$ cat src/rtl/layer2_skid_buffer.sv
// layer2_skid_buffer: two-entry valid/ready skid buffer between the
// combinational layer-2 neuron outputs and the layer-3 neuron inputs.
//
// Ports:
//   clk        rising-edge clock
//   rst        asynchronous active-high reset
//   s_valid    upstream vector valid
//   s_ready    registered accept flag (no combinational path from m_ready)
//   s_data     layer-2 outputs, bit i = neuron i
//   m_valid    downstream vector valid
//   m_ready    layer-3 accepts m_data
//   m_data     registered vector to layer 3
//   stall_cnt  saturating count of m_valid && !m_ready cycles
//              (present only with LAYER2_STALL_CNT_EN defined)
//
// Optional feature macro: LAYER2_STALL_CNT_EN
module layer2_skid_buffer #(
    parameter int OUT_WIDTH = 16
) (
    input  logic                 clk,
    input  logic                 rst,
    input  logic                 s_valid,
    output logic                 s_ready,
    input  logic [OUT_WIDTH-1:0] s_data,
    output logic                 m_valid,
    input  logic                 m_ready,
    output logic [OUT_WIDTH-1:0] m_data
`ifdef LAYER2_STALL_CNT_EN
    ,
    output logic [15:0]          stall_cnt
`endif
);

    typedef enum logic [1:0] {
        EMPTY = 2'd0,
        ONE   = 2'd1,
        TWO   = 2'd2
    } state_t;

    state_t               state;
    state_t               state_nxt;
    logic [OUT_WIDTH-1:0] main_q;
    logic [OUT_WIDTH-1:0] main_nxt;
    logic [OUT_WIDTH-1:0] skid_q;
    logic [OUT_WIDTH-1:0] skid_nxt;
    logic                 s_ready_nxt;
    logic                 xfer_in;
    logic                 xfer_out;

    assign m_valid  = (state != EMPTY);
    assign m_data   = main_q;
    assign xfer_in  = s_valid && s_ready;
    assign xfer_out = m_valid && m_ready;

    always_comb begin
        state_nxt = state;
        main_nxt  = main_q;
        skid_nxt  = skid_q;
        unique case (state)
            EMPTY: begin
                if (xfer_in) begin
                    state_nxt = ONE;
                    main_nxt  = s_data;
                end
            end
            ONE: begin
                if (xfer_in && !xfer_out) begin
                    state_nxt = TWO;
                    skid_nxt  = s_data;
                end else if (xfer_in && xfer_out) begin
                    main_nxt  = s_data;
                end else if (xfer_out) begin
                    state_nxt = EMPTY;
                end
            end
            TWO: begin
                if (xfer_out) begin
                    state_nxt = ONE;
                    main_nxt  = skid_q;
                end
            end
            default: begin
                state_nxt = EMPTY;
            end
        endcase
        // Ready is registered from the next state so that it never
        // depends combinationally on m_ready.
        s_ready_nxt = (state_nxt != TWO);
    end

    always_ff @(posedge clk or posedge rst) begin
        if (rst) begin
            state   <= EMPTY;
            main_q  <= '0;
            skid_q  <= '0;
            s_ready <= 1'b0;
        end else begin
            state   <= state_nxt;
            main_q  <= main_nxt;
            skid_q  <= skid_nxt;
            s_ready <= s_ready_nxt;
        end
    end

`ifdef LAYER2_STALL_CNT_EN
    always_ff @(posedge clk or posedge rst) begin
        if (rst) begin
            stall_cnt <= '0;
        end else if (m_valid && !m_ready && (stall_cnt != 16'hFFFF)) begin
            stall_cnt <= stall_cnt + 16'd1;
        end
    end
`endif

endmodule

$ cat config.mk
export PLATFORM = asap7
export DESIGN_NAME = layer2_skid_buffer
export DESIGN_NICKNAME = d
export VERILOG_FILES = /design/src/rtl/layer2_skid_buffer.sv
export SDC_FILE = /design/constraint.sdc
export NUM_CORES = 1
export LEC_CHECK = 0
export BUFFER_PORTS_ARGS = -buffer_cell BUFx4_ASAP7_75t_R
export CORE_ASPECT_RATIO = 1.4
export CORE_UTILIZATION = 43
export CORNER = BC
export CTS_CLUSTER_SIZE = 20
export DETAILED_ROUTE_END_ITERATION = 10
export PLACE_DENSITY = 0.66
export SYNTH_ARGS = -nofsm -noshare
export SYNTH_HDL_FRONTEND = slang
export SYNTH_SLANG_ARGS = --single-unit
$ cat constraint.sdc
# times in ps, capacitances in fF
create_clock -name clk -period 210 [get_ports clk]
set_input_delay 21 -clock clk [delete_from_list [all_inputs] [get_ports clk]]
set_output_delay 21 -clock clk [all_outputs]
set_load 1 [all_outputs]
# Word level (Yosys, flattened, before mapping)
# Index checks and enable logic that the tools add are counted.
[totals]
reg_bits = 35
in_bits = 20
out_inout_bits = 18
word_cells = 32
[classes]
eq_ne = 7
muxes = 11
n_reduce_logical = 10
[op_table]
columns = ["operator", "n"]
rows = [
  ["two-way mux 16 bit", 4],
  ["case mux 16 bit (3 select lines)", 1],
  ["two-way mux 2 bit", 5],
  ["inequality test 2 bit (second input constant)", 5],
  ["case mux 2 bit (3 select lines)", 1],
  ["AND reduction 5 bit", 1],
  ["logical AND 1 bit", 4],
  ["nonzero test 3 bit", 1],
  ["== test 2 x 1 -> 1 bit (second input constant)", 1],
  ["== test 2 bit (second input constant)", 1],
  ["logical NOT 2 bit", 1],
  ["AND reduction 2 bit", 1],
  ["nonzero test 2 bit", 1],
  ["logical NOT 1 bit", 1],
]

# Logic depth before layout (Yosys ltp)
# Gate-level depths: netlist of the first run.
[depth]
ltp_word = 7
depth_mapped = 6

# Worst setup path after synthesis of the first run
# Ideal clock, no wire load.
[synth_path]
path_kind = "reg2reg"
start = "register state[1]"
end = "register skid_q[11]"
t_arrival_ps = 154.9
required_ps = 195.4
slack_ps = 40.4
stages_incl_launch_ff = 7
synth_period_minus_slack_ps = 169.6
path_cell_list = "DFFASRHQNx1 > INVx2 > BUFx6f > OR4x2 > BUFx6f > NAND2x1 > OA21x2"
[synth_via]
elab_chain_cells = 5
elab_cells_between_ends = 6
cone_classes = "1 x eq/ne; 5 x reduce/logical"
[synth_rtl]
columns = ["element", "line_no", "text"]
rows = [
  ["start: declaration", "40", "state_t state;"],
  ["start signal: assignment", "98", "state <= state_nxt;"],
  ["nonzero test 2 bit", "50", "assign m_valid = (state != EMPTY);"],
  ["logical AND 1 bit", "53", "assign xfer_out = m_valid && m_ready;"],
  ["logical NOT 1 bit", "67", "if (xfer_in && !xfer_out) begin"],
  ["logical AND 1 bit", "67", ""],
  ["AND reduction 2 bit (no source line) (*)", "--", ""],
  ["end signal: assignment", "100", "skid_q <= skid_nxt;"],
  ["end: declaration", "44", "logic [OUT_WIDTH-1:0] skid_q;"],
]
# Every way passes the cells marked *; elsewhere a longest branch is shown, timed or not.
# A chain may end at the register's enable or synchronous reset.

# Final worst setup path of the first run
[layout_path]
start = "register state[1]"
end = "register main_q[3], in the netlist m_data[3]"
[layout_via]
elab_chain_cells = 6
elab_cells_between_ends = 15
cone_classes = "6 x eq/ne; 1 x mux; 8 x reduce/logical"
[layout_rtl]
columns = ["element", "line_no", "text"]
rows = [
  ["nonzero test 2 bit", "50", ""],
  ["logical AND 1 bit", "53", ""],
  ["logical NOT 1 bit", "67", ""],
  ["logical AND 1 bit", "67", ""],
  ["inequality test 2 bit (no source line)", "--", ""],
  ["AND reduction 5 bit (no source line)", "--", ""],
  ["end signal: assignment", "99", "main_q <= main_nxt;"],
  ["end: declaration", "42", "logic [OUT_WIDTH-1:0] main_q;"],
]
# Parallel ways exist; a longest one is shown, timed or not.

==> impl_metrics.yaml, run 1 <==
run_status:
  outcome: "completed"
floorplanning:
  start_util_pct: 44.2
  rows: 34
  dieArea_um2: 98.2
  die_h_um: 11.3
  ios: 38
  core_um2: 60.5
  fp.dieW_um: 8.67
synth:
  ys_seq_area_share_pct: 49.6
  avgSynthCellArea_um2: 0.138
  yosysWarnings: 1
  ys_seq_elements: 35
  ys_types: 21
  synthCells: 194
  syn_area_um2: 26.8
place:
  place.gp.congestion: 0.509
  dp_hpwl_um: 367
  dp_cells: 328
  placed_area_um2: 33.4
  post-place-ws_ps: 30.9
  port_buffers: 37
layout:
  fin_util_pct: 57.4
  nNetsFinal: 295
  finalNonFillerCells: 344
  design_area_um2: 34.7
  drive_gt1_share_pct: 30.4
  diodes: 0
  area_growth_pct: 29.8
power_and_ir_drop:
  p_per_area_nw_per_um2: 35800
  irDropWorstVdd_mv: 6.50
  power_mw: 1.24
  leakage_nw: 16.7
clock_network:
  cts_root_buffer: "BUFx2"
  clk_latency_ps: 37
  clockBufferDepth: 2
  cts_tree: "done"
  numCtsBuffers: 5
  path_clk_slew_ps: 23
  cts_sinks: 35
  htree_levels: 2
global_routing:
  first_global_vias: 1749
  overflow: 0
  grt_pass1_wl_um: 820
  grt_usage_pct: 6.51
  grt_max_degree: 36
setup_path:
  end_kind: "flop"
  crit_buf_inv: 2
  worstPathMaxFanout: 17
  critPathSlowestCell: "DFFASRHQNx1"
  critPathLaunchType: "flop"
  cpPeakStageDelay_ps: 55
  setup.worst_path.class: "flop to flop"
  crit_chain: "INVx2 > BUFx3 > NAND2x1 > AO21x1 > OAI21x1"
  critPathTopFamily: "flip-flops"
  crit_arrival_ps: 209
  cp.required_ps: 233
detailed_routing:
  vias: 1884
  totalWireLength_um: 486
  drc: 0
  postRouteAntennaNets: 0
  wl_m2_um: 185
  routedWlPerCell_um: 1.41
  firstDrtPassIters: 3
  wl_m4_um: 32
  drt_iter0_markers: 37
  dr_wl_m3_um: 242
  avgViaCountPerCell: 5.48
sta:
  skew_ps: 3.11
  fin_crit_ps: 186
  tightest_slew_ps: 86.4
  finalWorstSetupSlack_ps: 24.0
  drv_slew: 0
  setup_viol: 0
  fmaxAchievable_mhz: 5380
  min_period_over_period_pct: 88.6
  finalHoldViolCount: 0
  rsz0062_at_grt: "no"
  relSlewSlack_pct: 73.0
  tns_ps: 0
  whs_ps: 1.69
job:
  maxCapViolCount: 0
hold_path:
  hold_path.class: "input pin to flop"
## logic make-up (layout without fill, tap and decap cells)
family | count (synthesis) | after routing | synth area share, %
compound gates | 50 | 50 | 19.0
buf+inv | 50 | 98 | 11.6
xor+xnor | 1 | 1 | 0.599
flops | 35 | 35 | 49.6
other cells | 1 | 35 | 0.163
simple gates | 57 | 57 | 19.1
## metal layers
| metal | up-vias | global-route usage, % | share of wire [%] |
|---|---|---|---|
| M4 | 28 | 2.57 | 6.6 |
| M1 | 746 | - | - |
| M3 | 85 | 13.1 | 50 |
| M7 | - | 0 | 0 |
| M6 | 0 | 0 | 0 |
| M5 | 0 | 2.69 | 5.1 |
| M2 | 1025 | 13.6 | 38 |
## where the power goes
part           leakage (nW)  internal, mW  switching, mW  total [mW]
Clock                 0.565        0.0807         0.0786       0.159
Sequential             4.18         0.428         0.0826       0.510
Combinational          12.0         0.317          0.258       0.575
## registers in the layout, summed over array words and instances (netlist names)
signal	flops
m_data	16
skid_q	16
state	2
s_ready	1
## final timing paths
| path | startpoint | endpoint | slack, ps | cells after the start |
|---|---|---|---|---|
| worst max-delay path | state[1]$_DFF_PP0_ | m_data[3]$_DFFE_PP0P_ | 24 | 5 |
| min in group asynchronous | rst | m_data[3]$_DFFE_PP0P_ | 13 | 3 |
| worst min-delay path | s_data[8] | skid_q[8]$_DFFE_PP0P_ | 2 | 2 |
| worst min register to register | m_data[12]$_DFFE_PP0P_ | m_data[12]$_DFFE_PP0P_ | 46 | 2 |
| max in group asynchronous | rst | skid_q[10]$_DFFE_PP0P_ | 178 | 3 |
| worst max register to register | state[1]$_DFF_PP0_ | m_data[3]$_DFFE_PP0P_ | 24 | 5 |
## final cells by class
class                   count  area, µm²
fillers                   345       25.7
flip-flops and latches     35       13.3
multi-input cells         108       10.3
repair buffers             53       5.18
well taps                  68       1.98
inverters                  37       1.65
tie cells                  35       1.53
clock buffers               8      0.787
## synthesized netlist by cell type
cell type     n  area (µm²)
AND4x1        1       0.102
DFFASRHQNx1  35        13.3
OR4x2         1       0.117
INVx2         2       0.117
OAI21x1      16        1.87
XNOR2x2       1       0.160
NOR2x2        1       0.146
BUFx3         2       0.175
NAND2x1      18        1.57
INVx1        35        1.53
AO21x1       18        1.57
BUFx12f       1       0.262
BUFx6f        4       0.583
TIEHIx1       1      0.0437
OR3x1        16        1.40
AND3x1       17        1.49
OR2x2         1      0.0875
OR4x1         1       0.102
AND2x2        1      0.0875
OA21x2       16        1.63
BUFx2         6       0.437
## cells in the final DEF, fill, tap and decap left out, types with 14 or more instances in the layout
cell / count
OA21x2: 16
OR3x1: 16
AO21x1: 18
BUFx2: 14
NAND2x1: 18
BUFx4: 37
TIEHIx1: 35
AND3x1: 17
DFFASRHQNx1: 35
INVx1: 35
OAI21x1: 16
## what timing repair did
item / 4_1_cts / 5_1_grt
endpoints found under the hold margin: 0 / 8
hold buffers: 0 / 8
setup buffers: 0 / 0
gates resized for setup: 0 / 0
Note: power is estimated with default switching activity, not from simulation.
==> inputs of run 2 (changes only) <==
--- a/config.mk
+++ b/config.mk
@@ -11,7 +11,7 @@
 export CORNER = BC
 export CTS_CLUSTER_SIZE = 20
 export DETAILED_ROUTE_END_ITERATION = 10
-export PLACE_DENSITY = 0.66
+export PLACE_DENSITY = 0.68
 export SYNTH_ARGS = -nofsm -noshare
 export SYNTH_HDL_FRONTEND = slang
 export SYNTH_SLANG_ARGS = --single-unit
==> constraint.sdc (replaced) <==
# times in ps, capacitances in fF
create_clock -name clk -period 170 [get_ports clk]
set_input_delay 17 -clock clk [delete_from_list [all_inputs] [get_ports clk]]
set_output_delay 17 -clock clk [all_outputs]
set_load 1 [all_outputs]
==> run 2 against run 1 <==
Net effect:
- sequential share of layout area fell by 1.6 points
- cell area rose by 4.4%
- die area did not move
- combinational power is 32% higher
- sequential power increased by 23%
- flip-flop and latch count did not move
- first-iteration DRC count fell by 22%
- clock skew fell by 0.19 ps
- hold slack improved by 7.0 ps
- highest routed layer unchanged
==> impl_metrics.yaml, run 2 (synthesis gave the netlist of run 1 again) <==
detailed_routing:
  postRouteAntennaNets: 0
  drc: 0
  routedWlPerCell_um: 1.35
  totalWireLength_um: 487
  avgViaCountPerCell: 5.40
  firstDrtPassIters: 2
  drt_iter0_markers: 29
  vias: 1943
sta:
  whs_ps: 8.72
  fmaxAchievable_mhz: 5890
  finalHoldViolCount: 0
  setup_viol: 0
  tightest_slew_ps: 80.0
  min_period_over_period_pct: 99.9
  finalWorstSetupSlack_ps: 0.237
  fin_crit_ps: 170
  rsz0062_at_grt: "yes"
  tns_ps: 0
  drv_slew: 0
  skew_ps: 2.92
  relSlewSlack_pct: 75.0
setup_path:
  cpPeakStageDelay_ps: 48
  setup.worst_path.class: "flop to flop"
  crit_chain: "OR2x2 > OR4x2 > BUFx6f > NAND2x1 > OA21x2"
  end_kind: "flop"
  worstPathMaxFanout: 12
  critPathTopFamily: "simple AND/OR/NAND/NOR gates"
  crit_arrival_ps: 195
  crit_buf_inv: 1
  cp.required_ps: 195
  critPathLaunchType: "flop"
  critPathSlowestCell: "DFFASRHQNx1"
clock_network:
  cts_tree: "done"
  htree_levels: 2
  clockBufferDepth: 2
  clk_latency_ps: 37
  numCtsBuffers: 5
  cts_root_buffer: "BUFx2"
  path_clk_slew_ps: 23
  cts_sinks: 35
global_routing:
  grt_usage_pct: 6.58
  first_global_vias: 1842
  grt_max_degree: 36
  grt_pass1_wl_um: 831
  overflow: 0
hold_path:
  hold_path.class: "input pin to async pin"
power_and_ir_drop:
  irDropWorstVdd_mv: 7.84
  leakage_nw: 18.3
  p_per_area_nw_per_um2: 43600
  power_mw: 1.58
floorplanning:
  fp.dieW_um: 8.67
  die_h_um: 11.3
  ios: 38
  dieArea_um2: 98.2
  rows: 34
  core_um2: 60.5
  start_util_pct: 44.2
place:
  port_buffers: 37
  dp_hpwl_um: 338
  place.gp.congestion: 0.501
  post-place-ws_ps: 4.71
layout:
  diodes: 0
  fin_util_pct: 59.9
  drive_gt1_share_pct: 34.2
  final_cell_mix: "37 x BUFx4, 35 x INVx1, 35 x DFFASRHQNx1, 35 x TIEHIx1, 24 x BUFx2"
  area_growth_pct: 35.5
  nNetsFinal: 311
  mostFrequentLayoutCell: "BUFx4"
  n_fill_cell: 340
job:
  maxCapViolCount: 0
run_status:
  outcome: "completed"
run 2: worst reg2reg max path: stages, from the launching register on:
cell,delay [ps]
DFFASRHQNx1,48
OR2x2,23
OR4x2,38
BUFx6f,19
NAND2x1,15
OA21x2,17
run 2: area by class of cell:
class | instances | area (µm²) | share of cell area, %
timing repair buffer | 69 | 6.74 | 18.6
tie | 35 | 1.53 | 4.22
sequential | 35 | 13.3 | 36.6
tap | 68 | 1.98 | 5.47
inverter | 37 | 1.65 | 4.55
clock buffer | 8 | 0.744 | 2.05
multi-input combinational | 108 | 10.3 | 28.5
run 2: final timing paths:
check	startpoint	endpoint	slack, ps	depth (start not counted)
max	state[0]$_DFF_PP0_	skid_q[15]$_DFFE_PP0P_	0.2	5
min	rst	m_data[2]$_DFFE_PP0P_	9	3
max reg2reg	state[0]$_DFF_PP0_	skid_q[15]$_DFFE_PP0P_	0.2	5
min reg2reg	m_data[6]$_DFFE_PP0P_	m_data[6]$_DFFE_PP0P_	46	2
max in group asynchronous	rst	m_data[8]$_DFFE_PP0P_	141	3
min in group clk	s_data[5]	skid_q[5]$_DFFE_PP0P_	9	3
run 2: report_power, final:
group	switching (mW)	total, mW	internal (mW)
sequential	0.0998	0.628	0.528
combinational	0.328	0.759	0.431
clock	0.0993	0.193	0.0940
total	0.527	1.58	1.05
run 2: timing repair:
item                                    CTS  global route
setup buffers                             0             4
hold endpoints to repair                 18             0
resized for setup                         0             1
hold buffers                             17             0
endpoints found under the setup margin    0            24
run 2: metrics by stage:
stage,cell area (µm²),cells
after floorplan,28.2,228
after global placement,33.7,331
after detailed placement,33.7,331
after CTS,35.7,356
after global routing,36.2,360
final,36.2,360
run 2: routing by layer:
layer  vias to the layer above  wire, µm  GRT usage [%]
M2                        1048       194           14.8
M5                           0        19           2.56
M6                           0         0              0
M7                           -         0              0
M1                         778         -              -
M4                          25        34           2.32
M3                          92       239           12.7
